==> src/rtl/scan_decode.sv <==
// Observer-side decoder for the 3-digit multiplexed scan bus: reassembles {d2,d1,d0},
// checks digit order and step timing, and publishes a word once it repeats STABLE times.
module scan_decode #(
    parameter int STABLE  = 2,
    parameter int TIMEOUT = 16
) (
    input  logic        clk,
    input  logic        clr,
    input  logic [2:0]  scan_en,
    input  logic [3:0]  scan_data,
    output logic [11:0] dataout,
    output logic        valid,
    output logic        err
);
    localparam logic [7:0] LP_TIMEOUT = 8'(TIMEOUT);
    localparam logic [3:0] LP_STABLE  = 4'(STABLE);

    typedef enum logic [1:0] {
        WAIT0 = 2'd0,
        GOT0  = 2'd1,
        GOT1  = 2'd2
    } state_t;

    state_t      r_state;
    state_t      w_state_next;
    logic [2:0]  r_s_en;
    logic [2:0]  r_p_en;
    logic [3:0]  r_s_data;
    logic [3:0]  r_d0;
    logic [3:0]  r_d1;
    logic [11:0] r_cand;
    logic [11:0] r_dataout;
    logic [3:0]  r_cnt;
    logic [7:0]  r_idle;
    logic        r_valid;
    logic        r_err;

    logic        w_step;
    logic        w_onehot;
    logic        w_timeout;
    logic        w_err;
    logic        w_cap0;
    logic        w_cap1;
    logic        w_done;
    logic        w_clr_cnt;
    logic [7:0]  w_idle_inc;
    logic [11:0] w_frame;
    logic        w_same;
    logic [3:0]  w_cnt_next;
    logic        w_publish;

    assign w_step     = (r_s_en != r_p_en);
    assign w_onehot   = (r_s_en == 3'b001) || (r_s_en == 3'b010) || (r_s_en == 3'b100);
    assign w_idle_inc = (r_idle == LP_TIMEOUT) ? r_idle : r_idle + 8'd1;
    // The timeout fires on the cycle the idle count would reach TIMEOUT, only mid-frame.
    assign w_timeout  = !w_step && (r_state != WAIT0) && (w_idle_inc == LP_TIMEOUT);
    assign w_frame    = {r_s_data, r_d1, r_d0};
    assign w_same     = (w_frame == r_cand);

    always_comb begin
        w_state_next = r_state;
        w_err        = 1'b0;
        w_cap0       = 1'b0;
        w_cap1       = 1'b0;
        w_done       = 1'b0;
        w_clr_cnt    = 1'b0;
        if (w_step) begin
            if (!w_onehot) begin
                w_err        = 1'b1;
                w_clr_cnt    = 1'b1;
                w_state_next = WAIT0;
            end else begin
                case (r_state)
                    WAIT0: begin
                        if (r_s_en == 3'b001) begin
                            w_cap0       = 1'b1;
                            w_state_next = GOT0;
                        end
                    end
                    GOT0: begin
                        if (r_s_en == 3'b010) begin
                            w_cap1       = 1'b1;
                            w_state_next = GOT1;
                        end else if (r_s_en == 3'b100) begin
                            w_err        = 1'b1;
                            w_state_next = WAIT0;
                        end else begin
                            w_cap0 = 1'b1;
                        end
                    end
                    GOT1: begin
                        if (r_s_en == 3'b100) begin
                            w_done       = 1'b1;
                            w_state_next = WAIT0;
                        end else if (r_s_en == 3'b001) begin
                            w_err        = 1'b1;
                            w_cap0       = 1'b1;
                            w_state_next = GOT0;
                        end
                    end
                    default: w_state_next = WAIT0;
                endcase
            end
        end else if (w_timeout) begin
            w_err        = 1'b1;
            w_clr_cnt    = 1'b1;
            w_state_next = WAIT0;
        end
    end

    // Publish only on the transition into STABLE, never while already saturated.
    always_comb begin
        w_cnt_next = r_cnt;
        w_publish  = 1'b0;
        if (w_clr_cnt) begin
            w_cnt_next = 4'd0;
        end else if (w_done) begin
            if (w_same) begin
                if (r_cnt != LP_STABLE) begin
                    w_cnt_next = r_cnt + 4'd1;
                    w_publish  = (r_cnt + 4'd1 == LP_STABLE);
                end
            end else begin
                w_cnt_next = 4'd1;
                w_publish  = (LP_STABLE == 4'd1);
            end
        end
    end

    always_ff @(posedge clk) begin
        if (clr) begin
            r_state <= WAIT0;
        end else begin
            r_state <= w_state_next;
        end
    end

    always_ff @(posedge clk) begin
        if (clr) begin
            r_s_en    <= 3'b000;
            r_p_en    <= 3'b000;
            r_s_data  <= 4'd0;
            r_d0      <= 4'd0;
            r_d1      <= 4'd0;
            r_cand    <= 12'd0;
            r_cnt     <= 4'd0;
            r_idle    <= 8'd0;
            r_dataout <= 12'd0;
            r_valid   <= 1'b0;
            r_err     <= 1'b0;
        end else begin
            r_s_en   <= scan_en;
            r_s_data <= scan_data;
            r_p_en   <= r_s_en;
            r_idle   <= (w_step || w_timeout) ? 8'd0 : w_idle_inc;
            if (w_cap0) r_d0 <= r_s_data;
            if (w_cap1) r_d1 <= r_s_data;
            r_cnt <= w_cnt_next;
            if (w_done && !w_same) r_cand <= w_frame;
            if (w_publish) r_dataout <= w_frame;
            r_valid <= w_publish;
            r_err   <= w_err;
        end
    end

    assign dataout = r_dataout;
    assign valid   = r_valid;
    assign err     = r_err;

endmodule

==> config.mk <==
export PLATFORM = asap7
export DESIGN_NAME = scan_decode
export DESIGN_NICKNAME = d
export VERILOG_FILES = /design/src/rtl/scan_decode.sv
export SDC_FILE = /design/constraint.sdc
export NUM_CORES = 1
export LEC_CHECK = 0
export BUFFER_PORTS_ARGS = -buffer_cell BUFx2_ASAP7_75t_R
export CAP_MARGIN = 20
export CORE_UTILIZATION = 35
export CORNER = BC
export DETAILED_ROUTE_END_ITERATION = 10
export PLACE_DENSITY = 0.55
export SKIP_CTS_REPAIR_TIMING = 1
export SYNTH_ARGS = -nofsm -noshare
export SYNTH_HDL_FRONTEND = slang
export SYNTH_SLANG_ARGS = --single-unit
==> constraint.sdc <==
# times in ps, capacitances in fF
create_clock -name clk -period 340 [get_ports clk]
set_clock_uncertainty 10 [all_clocks]
set_input_delay 34 -clock clk [delete_from_list [all_inputs] [get_ports clk]]
set_output_delay 34 -clock clk [all_outputs]
set_load 0.5 [all_outputs]
# [Word-level counts from Yosys, hierarchy flattened]
# Cells that the tools add are included.
[classes] mux=37 reduce_logical=15 eq_ne=13 addsub=2
[ops] cell="$mux 1" n=24
[ops] cell="$eq 8x5->1 const B" n=2
[ops] cell="$mux 2" n=7
[ops] cell="$eq 12x12->1" n=1
[ops] cell="$add 8x1->8 const B" n=1
[ops] cell="$mux 4" n=2
[ops] cell="$mux 8" n=1
[ops] cell="$pmux 2 s3" n=1
[ops] cell="$ne 5x5->1 const B" n=1
[ops] cell="$add 4x1->4 const B" n=1
[ops] cell="$eq 4x2->1 const B" n=1
[ops] cell="$ne 4x2->1 const B" n=1
[ops] cell="$reduce_and 2->1" n=2
[ops] cell="$reduce_bool 2->1" n=2
[ops] cell="$reduce_or 2->1" n=2
[ops] cell="$eq 3x1->1 const B" n=1
[ops] cell="$eq 3x2->1 const B" n=1
[ops] cell="$eq 3x3->1 const B" n=1
[ops] cell="$logic_and 1x1->1" n=3
[ops] cell="$logic_or 1x1->1" n=3
[ops] cell="$ne 3x3->1" n=1
[ops] cell="$pmux 1 s3" n=1
[ops] cell="$eq 2x1->1 const B" n=1
[ops] cell="$eq 2x2->1 const B" n=1
[ops] cell="other kinds (4)" n=5
[word_totals] output_inout_bits=14 inputBits=9 reg_bits=58 wordCells=79

# [Depth between registers and ports, before layout]
# Gate-level depths: netlist (run 1).
[depth] word_depth=7 depth_mapped=7

# [Worst setup path after synthesis (run 1)]
# Ideal clock, no wire load.
[synth_path] path_kind="register to register" start="register r_s_data[1]" end="register r_dataout[1], in the netlist dataout[1]" setup_time_ps=13.2 t_required_ps=316.8 path_slack_ps=112.9 n_path_buf=1 arrival_ps=203.9 path_stages_with_launch=7 period_less_slack_ps=227.1 path_cell_list="DFFHQNx1 XOR2x2 OR4x1 OR3x1 OR5x2 BUFx6f AOI211x1"
[synth_between] elab_chain_cells=4
[synth_lines] item="start, declared" line_no="28" rtl="logic [3:0] r_s_data;"
[synth_lines] item="start signal, assigned" line_no="153" rtl="r_s_data <= scan_data;"
[synth_lines] item="$eq 12x12->1" line_no="58" rtl="assign w_same = (w_frame == r_cand);"
[synth_lines] item="$mux 1" line_no="118" rtl="if (w_same) begin"
[synth_lines] item="$mux 1" line_no="117" rtl="end else if (w_done) begin"
[synth_lines] item="$mux 1" line_no="115" rtl="if (w_clr_cnt) begin"
[synth_lines] item="end signal, assigned" line_no="160" rtl="if (w_publish) r_dataout <= w_frame;"
[synth_lines] item="end, declared" line_no="32" rtl="logic [11:0] r_dataout;"
# No other way between the ends.
# A chain may end at the register's enable or synchronous reset.

# [Final worst setup path (run 1)]
[layout_path] start="register r_s_en[1]" end="register r_cnt[3]"
[layout_between] elab_chain_cells=7 word_cells_on_any_way=18 classes_between="eq/ne: 4; mux: 7; reduce/logical: 7"
[layout_lines] item="start, declared" line_no="26" rtl="logic [2:0] r_s_en;"
[layout_lines] item="start signal, assigned" line_no="152" rtl="r_s_en <= scan_en;"
[layout_lines] item="$ne 3x3->1" line_no="52" rtl="assign w_step = (r_s_en != r_p_en);"
[layout_lines] item="$logic_not 1->1" line_no="56" rtl="assign w_timeout = !w_step && (r_state != WAIT0) && (w_idle_inc == LP_TIMEOUT);"
[layout_lines] item="$logic_and 1x1->1 (2 in a row)" line_no="56"
[layout_lines] item="$mux 1" line_no="104" rtl="end else if (w_timeout) begin"
[layout_lines] item="$mux 1" line_no="67" rtl="if (w_step) begin"
[layout_lines] item="$reduce_or 2->1 (no line)"
[layout_lines] item="end signal, assigned" line_no="158" rtl="r_cnt <= w_cnt_next;"
[layout_lines] item="end, declared" line_no="33" rtl="logic [3:0] r_cnt;"
# Several ways; a longest one is shown, not always the timed one.

==> run_results.csv, run 1 <==
group,metric,value,unit
status,status,"completed",
clock_tree,cts.sinks,58,
routing,first_iter_violations,75,
worst_hold_path,hp-start,"scan_data[2]",
layout,utilization,41.14,%
setup_path,start_kind,"register",
setup_path,cp-startpoint,"r_s_en[1]",
layout,multiInputGateArea,20.83,sq um
setup_path,critPathKind,"register to register",
routing,wl_per_cell,1.666,um
power,p_leak,27.53,nW
floorplanning,row_count,39,
setup_path,rr_startpoint,"r_s_en[1]",
layout,nFillCells,553,
synthesis,synth_cell_types,29,
routing,ant_nets,0,
floorplanning,die_area,163.2,sq um
floorplanning,initial_core_util,35.91,%
synthesis,ys_seq_area_share,41.62,%
timing,slew_headroom,69.83,%
worst_hold_path,min_path_type,"primary input to register",
setup_path,r2r_cells,5,
clock_tree,tritoncts,"built",
global_route,grt_pass1_wl,1065,um
place,dpl_cell_area,43.03,sq um
routing,dr.pass1.iters,3,
power,p_per_area,13040,nW/um^2
synthesis,yosysWarnings,1,
routing,wirelength,658,um
layout,drive_above_1_share,35.96,%
timing,fin_ws,72.29,ps
setup_path,critPathArrivalTime,296,ps
timing,rsz0062_at_grt,"no",
floorplanning,die_x,12.77,um
timing,hold_violations,0,
routing,viasPerCell,6.441,
synthesis,avgSynthCellArea,0.1431,sq um
global_route,first_global_vias,2292,
timing,final.setup.tns,0,ps
power,p_sw_share,22.71,%
setup_path,crit_required,368,ps
synthesis,async_flop_share,0,%
layout,stdcell_area,46.55,sq um
routing,drc,0,
power,power,0.0006072,W
routing,vias,2544,
floorplanning,io_pins,23,
power,clock_power_share,48.1,%
place,numPortBuffers,22,
timing,final_max_slew_viol_count,0,
run,drv_cap,0,
place,placement.setup.worst_slack,71.27,ps
clock_tree,numCtsBuffers,9,
timing,fmax,3735,MHz
clock_tree,clk_path_buf_depth,2,
layout,regArea,16.91,sq um
worst_hold_path,whs_path_depth,4,
power,p_switching,0.0001379,W
timing,min_period,267.7,ps
global_route,grt_usage,5.047,%
timing,finalCritPeriodShare,78.74,%
setup_path,cp_max_fo,24,
place,place_hpwl,449,um
layout,nets,321,
synthesis,syn_nets,293,
synthesis,synthCells,284,
place,routabilityCongestion,0.5212,
floorplanning,core-area,113.2,sq um
synthesis,synth_flop_cell,"DFFHQNx1",
synthesis,syn_area,40.63,sq um
power,pwr-share-comb,7.6,%
global_route,grt_overflow,0,
clock_tree,cts_root_buf,"BUFx4",
clock_tree,path_clk_slew,16,ps
power,p_int,0.0004693,W
floorplanning,die_h,12.77,um
timing,worst_pin_slew,96.53,ps
layout,syn_to_final_growth,14.57,%
layout,antennaDiodeCount,0,
clock_tree,clock_latency,46,ps
global_route,grt_max_degree,29,
clock_tree,cts-htree-levels,3,
power,seqPwrFrac,44.3,%
synthesis,synth_seq_cells,58,
timing,setup_viol,0,
setup_path,cp-end-kind,"register",
power,ir_drop,4.282,mV
==> Yosys cell counts, types with 3 or more instances <==
cell      count  area (sq um)
DFFHQNx1     58         16.91
INVx1        30         1.312
AOI211x1     23         4.024
AND3x1       21         1.837
NAND2x1      18         1.575
AND2x2       17         1.487
AND5x1       16         1.866
BUFx2        16         1.166
OA211x2      16         1.866
XOR2x2       16         2.566
NOR2x1        8        0.6998
OR4x1         7        0.7144
OR3x1         6        0.5249
AND4x1        5        0.5103
XNOR2x2       5        0.8019
BUFx3         3        0.2624
NOR3x1        3        0.4811
OA21x2        3        0.3062
OAI21x1       3        0.3499
==> layer usage <==
metal	up-vias	GRT usage, %	part of all wire (%)	routed length, um
M1	1060	-	-	-
M2	1380	12.90	49	322
M3	85	8.301	42	278
M4	19	1.822	6.2	41
M5	0	2.057	2.4	16
M6	0	0	0	0
M7	-	0	0	0
==> flip-flops by register name, indices dropped and copies added, names as in the netlist <==
register  count
dataout      12
r_cand       12
r_idle        8
r_cnt         4
r_d0          4
r_d1          4
r_s_data      4
r_p_en        3
r_s_en        3
r_state       2
err           1
valid         1
==> per-stage QoR <==
| step | cells | hold slack (ps) |
|---|---|---|
| floorplan | 284 | 26.15 |
| global placement | 365 | 30.31 |
| detailed placement | 365 | 30.31 |
| CTS | 381 | -13.03 |
| global route | 395 | 9.257 |
| finish | 395 | 11.70 |
==> path summary, 6_finish.rpt <==
path                                    end  slack (ps)
worst max-delay path               r_cnt[3]          72
worst max register to register     r_cnt[3]          72
worst min register to register   dataout[8]          30
worst min-delay path            r_s_data[2]          12
==> layout by cell type, fill, tap and decap left out <==
cell type	count
NAND2x1	18
AO32x1	1
OA21x2	3
XOR2x2	16
OR4x1	7
AOI21x1	1
OR3x1	6
DFFHQNx1	58
NAND3x2	1
OR5x1	1
OR2x2	1
BUFx4	9
NOR2x1	8
XNOR2x2	5
NOR3x1	3
OAI21x1	3
AOI211x1	23
OR5x2	1
OA211x2	16
AND5x1	16
AND2x2	17
AO22x1	1
AND3x1	21
AND4x1	5
BUFx24	2
BUFx3	1
INVx1	30
AO21x1	1
NAND2x2	1
BUFx2	36
INVx3	2
BUFx12	2
INVx5	1
==> worst max-delay path, stage by stage, from the launching register on <==
cell	delay, ps
DFFHQNx1	67
XNOR2x2	36
NAND3x2	16
AND2x2	39
NAND2x1	56
AND4x1	33
==> cell type report <==
cell class                      count  area share, %
Clock buffer                       13          4.854
Multi-Input combinational cell    176          44.75
Clock inverter                      3         0.5324
Tap cell                           78          4.886
Sequential cell                    58          36.33
Inverter                           30          2.819
Timing Repair Buffer               37          5.825
==> cells by family (layout without fill, tap and decap cells) <==
logic type / Yosys count / in the layout / share of synthesized area, %
AND/OR/NAND/NOR: 106 / 106 / 25.76
flip-flops: 58 / 58 / 41.62
buffers and inverters: 50 / 83 / 7.104
AO/OA/AOI/OAI: 49 / 49 / 17.22
XOR/XNOR: 21 / 21 / 8.288
==> power groups by stage <==
stage / Clock (W) / Combinational [W] / Sequential, W
floorplan: 0 / 0.0000420 / 0.000275
detailed placement: 0 / 0.0000426 / 0.000278
global placement: 0 / 0.0000424 / 0.000278
finish: 0.000292 / 0.0000461 / 0.000269
CTS: 0.000295 / 0.0000427 / 0.000269
global route: 0.000303 / 0.0000481 / 0.000269
Note: power is estimated with default switching activity, not from simulation.
==> run 2, diff against run 1 <==
==> constraint.sdc (replaced) <==
# times in ps, capacitances in fF
create_clock -name clk -period 278 [get_ports clk]
set_clock_uncertainty 10 [all_clocks]
set_input_delay 27.8 -clock clk [delete_from_list [all_inputs] [get_ports clk]]
set_output_delay 27.8 -clock clk [all_outputs]
set_load 0.5 [all_outputs]
==> run 2 against run 1 <==
  * Combinational power is 30% higher
  * Non-clock buffer count is 5 higher
  * Power is 15% higher
  * Cell count is 1.3% higher
  * Maximum frequency is 7.9% higher
  * Register-to-register slack worse by 42 ps
  * Clock-buffer cell count is 1 higher
  * Critical path depth stayed put
  * Utilization is 0.077 points higher
  * Design area is 0.19% higher
  * Via count is 2.4% higher
  * Worst setup slack worse by 42 ps
  * Critical path type unchanged
  * Critical endpoint is now dataout[4]
  * Largest power group is now registers
==> run_results.csv, run 2 (same netlist as run 1, synthesis figures left out) <==
group,metric,value,unit
status,status,"completed",
clock_tree,clock_latency,47,ps
power,p_leak,27.72,nW
layout,nets,326,
global_route,first_global_vias,2450,
routing,wirelength,677,um
layout,drive_above_1_share,36.96,%
place,place_hpwl,470.4,um
timing,slew_headroom,72.30,%
global_route,grt_pass1_wl,1135,um
floorplanning,core-area,113.2,sq um
routing,vias,2605,
setup_path,cp-end-kind,"register",
layout,final_cell_mix,"DFFHQNx1 (58), BUFx2 (37), INVx1 (30)",
routing,wl_m4,57,um
clock_tree,cts-htree-levels,3,
timing,min_period,248.1,ps
place,routabilityCongestion,0.5322,
floorplanning,io_pins,23,
timing,finalCritPeriodShare,89.23,%
routing,first_iter_violations,103,
clock_tree,tritoncts,"built",
run,drv_cap,0,
place,numPortBuffers,22,
floorplanning,die_area,163.2,sq um
layout,antennaDiodeCount,0,
layout,stdcell_area,46.64,sq um
layout,syn_to_final_growth,14.78,%
setup_path,critPathArrivalTime,271,ps
worst_hold_path,min_path_type,"primary input to register",
routing,ant_nets,0,
floorplanning,die_h,12.77,um
place,dpl_cell_area,43.46,sq um
timing,final.setup.tns,0,ps
clock_tree,numCtsBuffers,9,
clock_tree,clk_path_buf_depth,2,
global_route,grt_overflow,0,
global_route,grt_max_degree,29,
setup_path,crit_required,301,ps
setup_path,cp_max_fo,13,
routing,m3_length,289,um
power,p_per_area,15010,nW/um^2
timing,worst_pin_slew,88.63,ps
routing,wl_per_cell,1.693,um
timing,setup_viol,0,
clock_tree,cts_root_buf,"BUFx4",
setup_path,r2r_slack,30,ps
timing,final_max_slew_viol_count,0,
clock_tree,cts.sinks,58,
clock_tree,path_clk_slew,16,ps
floorplanning,die_x,12.77,um
routing,wl_m2,317,um
routing,drc,0,
routing,dr.pass1.iters,3,
setup_path,start_kind,"register",
global_route,grt_usage,5.430,%
floorplanning,row_count,39,
power,ir_drop,4.337,mV
setup_path,critPathKind,"register to register",
timing,rsz0062_at_grt,"no",
routing,viasPerCell,6.513,
timing,fmax,4031,MHz
layout,layout_commonest_cell,"DFFHQNx1",
floorplanning,initial_core_util,35.91,%
timing,hold_violations,0,
-- run 2: cell types whose count changed in the layout (fill, tap and decap cells not counted), sizes merged --
cell	delta
BUF	+6
INV	-1
-- run 2: stage by stage --
stage	worst slack, ps	hold slack (ps)	util, %	power [W]	instances
finish	29.94	5.504	41.22	0.0007003	400
detailed placement	36.94	30.18	38.41	0.0003944	370
CTS	30.66	-20.15	40.32	0.0007020	386
global placement	37.35	30.28	38.41	0.0003944	370
floorplan	50.91	19.95	-	0.0003875	284
global route	24.24	3.029	41.22	0.0007187	400
-- run 2: power by group --
group | internal (W) | total (W) | switching, W
Clock | 0.000190 | 0.000313 | 0.000123
Sequential | 0.000320 | 0.000328 | 0.00000781
Combinational | 0.0000285 | 0.0000598 | 0.0000312
Total | 0.000538 | 0.000700 | 0.000162
-- run 2: critical path: stages (launching register included) --
cell      delay (ps)
DFFHQNx1          54
XOR2x2            25
OR4x1             31
OR3x1             32
OR5x2             63
AOI211x1          14
-- run 2: worst paths after layout --
kind,from,depth (start not counted),endpoint
worst min register to register,dataout[0],1,dataout[0]
worst max-delay path,r_s_data[1],5,dataout[4]
worst min-delay path,scan_data[2],4,r_s_data[2]
worst max register to register,r_s_data[1],5,dataout[4]
-- run 2: layer usage --
metal  up-vias  part of all wire, %  track usage [%]
M1        1070                    -                -
M7           -                    0                0
M3          93                   43            9.231
M4          16                  8.4            2.696
M2        1426                   47            13.25
M6           0                    0                0
M5           0                  1.9            1.731
-- run 2: area by class of cell --
| class | count | area (sq um) |
|---|---|---|
| multi-input cells | 176 | 20.83 |
| inverters | 30 | 1.312 |
| fillers | 564 | 66.51 |
| repair buffers | 42 | 3.149 |
| clock buffers | 14 | 2.012 |
| clock inverters | 2 | 0.1458 |
| well taps | 78 | 2.274 |
| flip-flops and latches | 58 | 16.91 |
==> run 3, diff against run 2 <==
--- a/config.mk
+++ b/config.mk
@@ -5,6 +5,7 @@
 export SDC_FILE = /design/constraint.sdc
 export NUM_CORES = 1
 export LEC_CHECK = 0
+export ABC_AREA = 1
 export BUFFER_PORTS_ARGS = -buffer_cell BUFx2_ASAP7_75t_R
 export CAP_MARGIN = 20
 export CORE_UTILIZATION = 35
==> run 3 against run 2 <==
  * Design area rose by 2.9%
  * Largest power group unchanged
  * Power fell by 0.83%
  * Area after synthesis rose by 2.5%
  * Hold slack improved by 0.73 ps
  * Die area rose by 2.1%
  * Utilization fell by 0.27 points
  * Sequential share of layout area fell by 1.0 points
  * Clock power fell by 4%
  * Maximum frequency rose by 2.3%
==> run_results.csv, run 3 <==
group,metric,value,unit
place,placed_cells,397,
place,routabilityCongestion,0.5415,
routing,first_iter_violations,53,
clock_tree,clock_latency,45,ps
layout,utilization,40.95,%
clock_tree,clk_path_buf_depth,2,
global_route,grt_overflow,0,
routing,viasPerCell,5.646,
timing,min_period,242.4,ps
clock_tree,path_clk_slew,15,ps
clock_tree,tritoncts,"built",
setup_path,start_kind,"register",
power,ir_drop,4.938,mV
layout,layout_commonest_cell,"DFFHQNx1",
layout,final_cell_mix,"DFFHQNx1 (58), BUFx2 (39), INVx1 (36)",
setup_path,crit_path_frequent_cell,"NOR2x1",
status,status,"completed",
layout,fin_cells,426,
floorplanning,core-area,117.2,sq um
worst_hold_path,min_path_type,"primary input to register",
worst_hold_path,hold_path_end,"r_s_data[3]",
power,power,0.0006945,W
global_route,grt_max_degree,34,
synthesis,synth-xor-area-share,9.345,%
setup_path,cp-end-kind,"register",
synthesis,synth_cell_types,32,
layout,antennaDiodeCount,0,
clock_tree,numCtsBuffers,9,
routing,wl_per_cell,1.486,um
setup_path,critPathArrivalTime,266,ps
worst_hold_path,hp-start,"scan_data[3]",
place,numPortBuffers,22,
setup_path,cpPeakStageDelay,53,ps
synthesis,ys_top_cells_by_area,"DFFHQNx1 (41%), AOI21x1 (9.5%), XOR2x2 (5.4%)",
synthesis,yosysTopAreaCell,"DFFHQNx1",
timing,holdWs,6.236,ps
floorplanning,die_h,12.91,um
setup_path,crit_required,302,ps
power,p_per_area,14470,nW/um^2
setup_path,rr_startpoint,"r_s_data[3]",
synthesis,avgSynthCellArea,0.1379,sq um
floorplanning,row_count,40,
global_route,grt_usage,5.070,%
global_route,grt_pass1_wl,1054,um
timing,rsz0062_at_grt,"no",
synthesis,synth_fa_ha_area_share,0,%
routing,dr.pass1.iters,3,
setup_path,critPathKind,"register to register",
place,place_hpwl,453.3,um
synthesis,synth_seq_cells,58,
synthesis,ys_seq_area_share,40.60,%
clock_tree,cts_root_buf,"BUFx4",
power,p_leak,29.35,nW
setup_path,critPathSlowestCell,"DFFHQNx1",
setup_path,worstPathCellList,"XOR2x2, NOR2x1, NAND2x1, NOR2x2, AOI21x1, INVx4, AOI21x1, NOR2x1, NOR2x1",
routing,ant_nets,0,
floorplanning,die_x,12.91,um
routing,wirelength,633,um
timing,final.setup.tns,0,ps
timing,final_max_slew_viol_count,0,
run,drv_cap,0,
clock_tree,cts-htree-levels,3,
synthesis,synth_flop_cell,"DFFHQNx1",
layout,drive_above_1_share,34.39,%
synthesis,yosysMostFrequentCell,"DFFHQNx1",
timing,finalCritPeriodShare,87.20,%
worst_hold_path,whs_path_depth,4,
synthesis,yosysWarnings,1,
setup_path,r2r_cells,9,
clock_tree,cts.sinks,58,
floorplanning,io_pins,23,
layout,syn_to_final_growth,15.23,%
timing,setup_viol,0,
floorplanning,die_area,166.6,sq um
synthesis,yosys-top-cells-count,"DFFHQNx1 (58), INVx1 (36), AOI21x1 (34)",
timing,fmax,4125,MHz
timing,hold_violations,0,
synthesis,synth-simple-area-share,23.87,%
global_route,first_global_vias,2252,
setup_path,r2r-end,"r_cnt[3]",
routing,vias,2405,
synthesis,synth_comb_area_leader,"simple AND/OR/NAND/NOR gates",
synthesis,synth_top_area_share,40.60,%
floorplanning,initial_core_util,35.53,%
setup_path,cp_max_fo,15,
synthesis,syn_nets,311,
routing,drc,0,
layout,nets,351,
timing,worst_pin_slew,123.2,ps
synthesis,syn_area,41.66,sq um
timing,slew_headroom,61.51,%
synthesis,synth_compound_area_share,19.64,%
synthesis,synthCells,302,
setup_path,r2r_slack,36,ps
synthesis,async_flop_share,0,%
run 3: cell count changes after synthesis, moves of 9 or more:
cell / delta
AOI21x1: +33
AOI211x1: -22
AND5x1: -16
NOR2x1: +16
AO21x1: +15
OA211x2: -12
OA21x2: +10
AND3x1: -9
BUFx2: -9
run 3: worst max path at each step:
stage / slack (ps) / cells after the start / start / to
after floorplan: 59 / 8 / r_d0[2] / r_cand[10]
final: 36 / 9 / r_s_data[3] / r_cnt[3]
after CTS: 35 / 9 / r_s_data[3] / r_cnt[3]
after global routing: 25 / 9 / r_s_data[3] / r_cnt[2]
after detailed placement: 37 / 8 / r_s_data[3] / dataout[7]
after global placement: 37 / 8 / r_s_data[3] / dataout[7]
run 3: layout make-up:
type / instances / area (sq um)
multi-input combinational: 195 / 22.02
timing repair buffer: 40 / 2.974
inverter: 38 / 1.720
clock buffer: 15 / 2.041
tap: 80 / 2.333
sequential: 58 / 16.91
fill: 601 / 69.23
run 3: metal layers:
layer	wire length (um)	vias up	global-route usage, %
M7	0	-	0
M6	0	0	0
M5	17	0	1.839
M4	31	14	2.333
M3	281	53	8.800
M2	303	1292	12.13
M1	-	1046	-
run 3: kinds of logic (layout without fill, tap and decap cells):
group                  Yosys count  count (layout)
AO/OA/AOI/OAI                   75              75
XOR/XNOR                        24              24
buffers and inverters           49              93
flip-flops                      58              58
AND/OR/NAND/NOR                 96              96
run 3: stage by stage:
stage          cell area [sq um]  setup slack [ps]
2_1_floorplan              41.66             58.96
3_3_place_gp               44.94             36.75
3_5_place_dp               44.94             36.60
4_1_cts                    46.98             34.54
5_1_grt                    48.00             24.96
6_report                   48.00             35.57
run 3: worst max-delay path: cells and delay by family (launching register included):
family	cells	cell delay [ps]
and+or+nand+nor	5	57
DFF	1	53
buffers and inverters	1	27
xor gates and xnor gates	1	32
AOI/OAI and AO/OA	2	48
run 3: where the power goes:
part           switching (W)  internal [W]  leakage (nW)
clock               0.000112      0.000186          1.73
sequential        0.00000791      0.000321          9.51
combinational      0.0000366     0.0000306          18.1
total               0.000157      0.000538          29.3
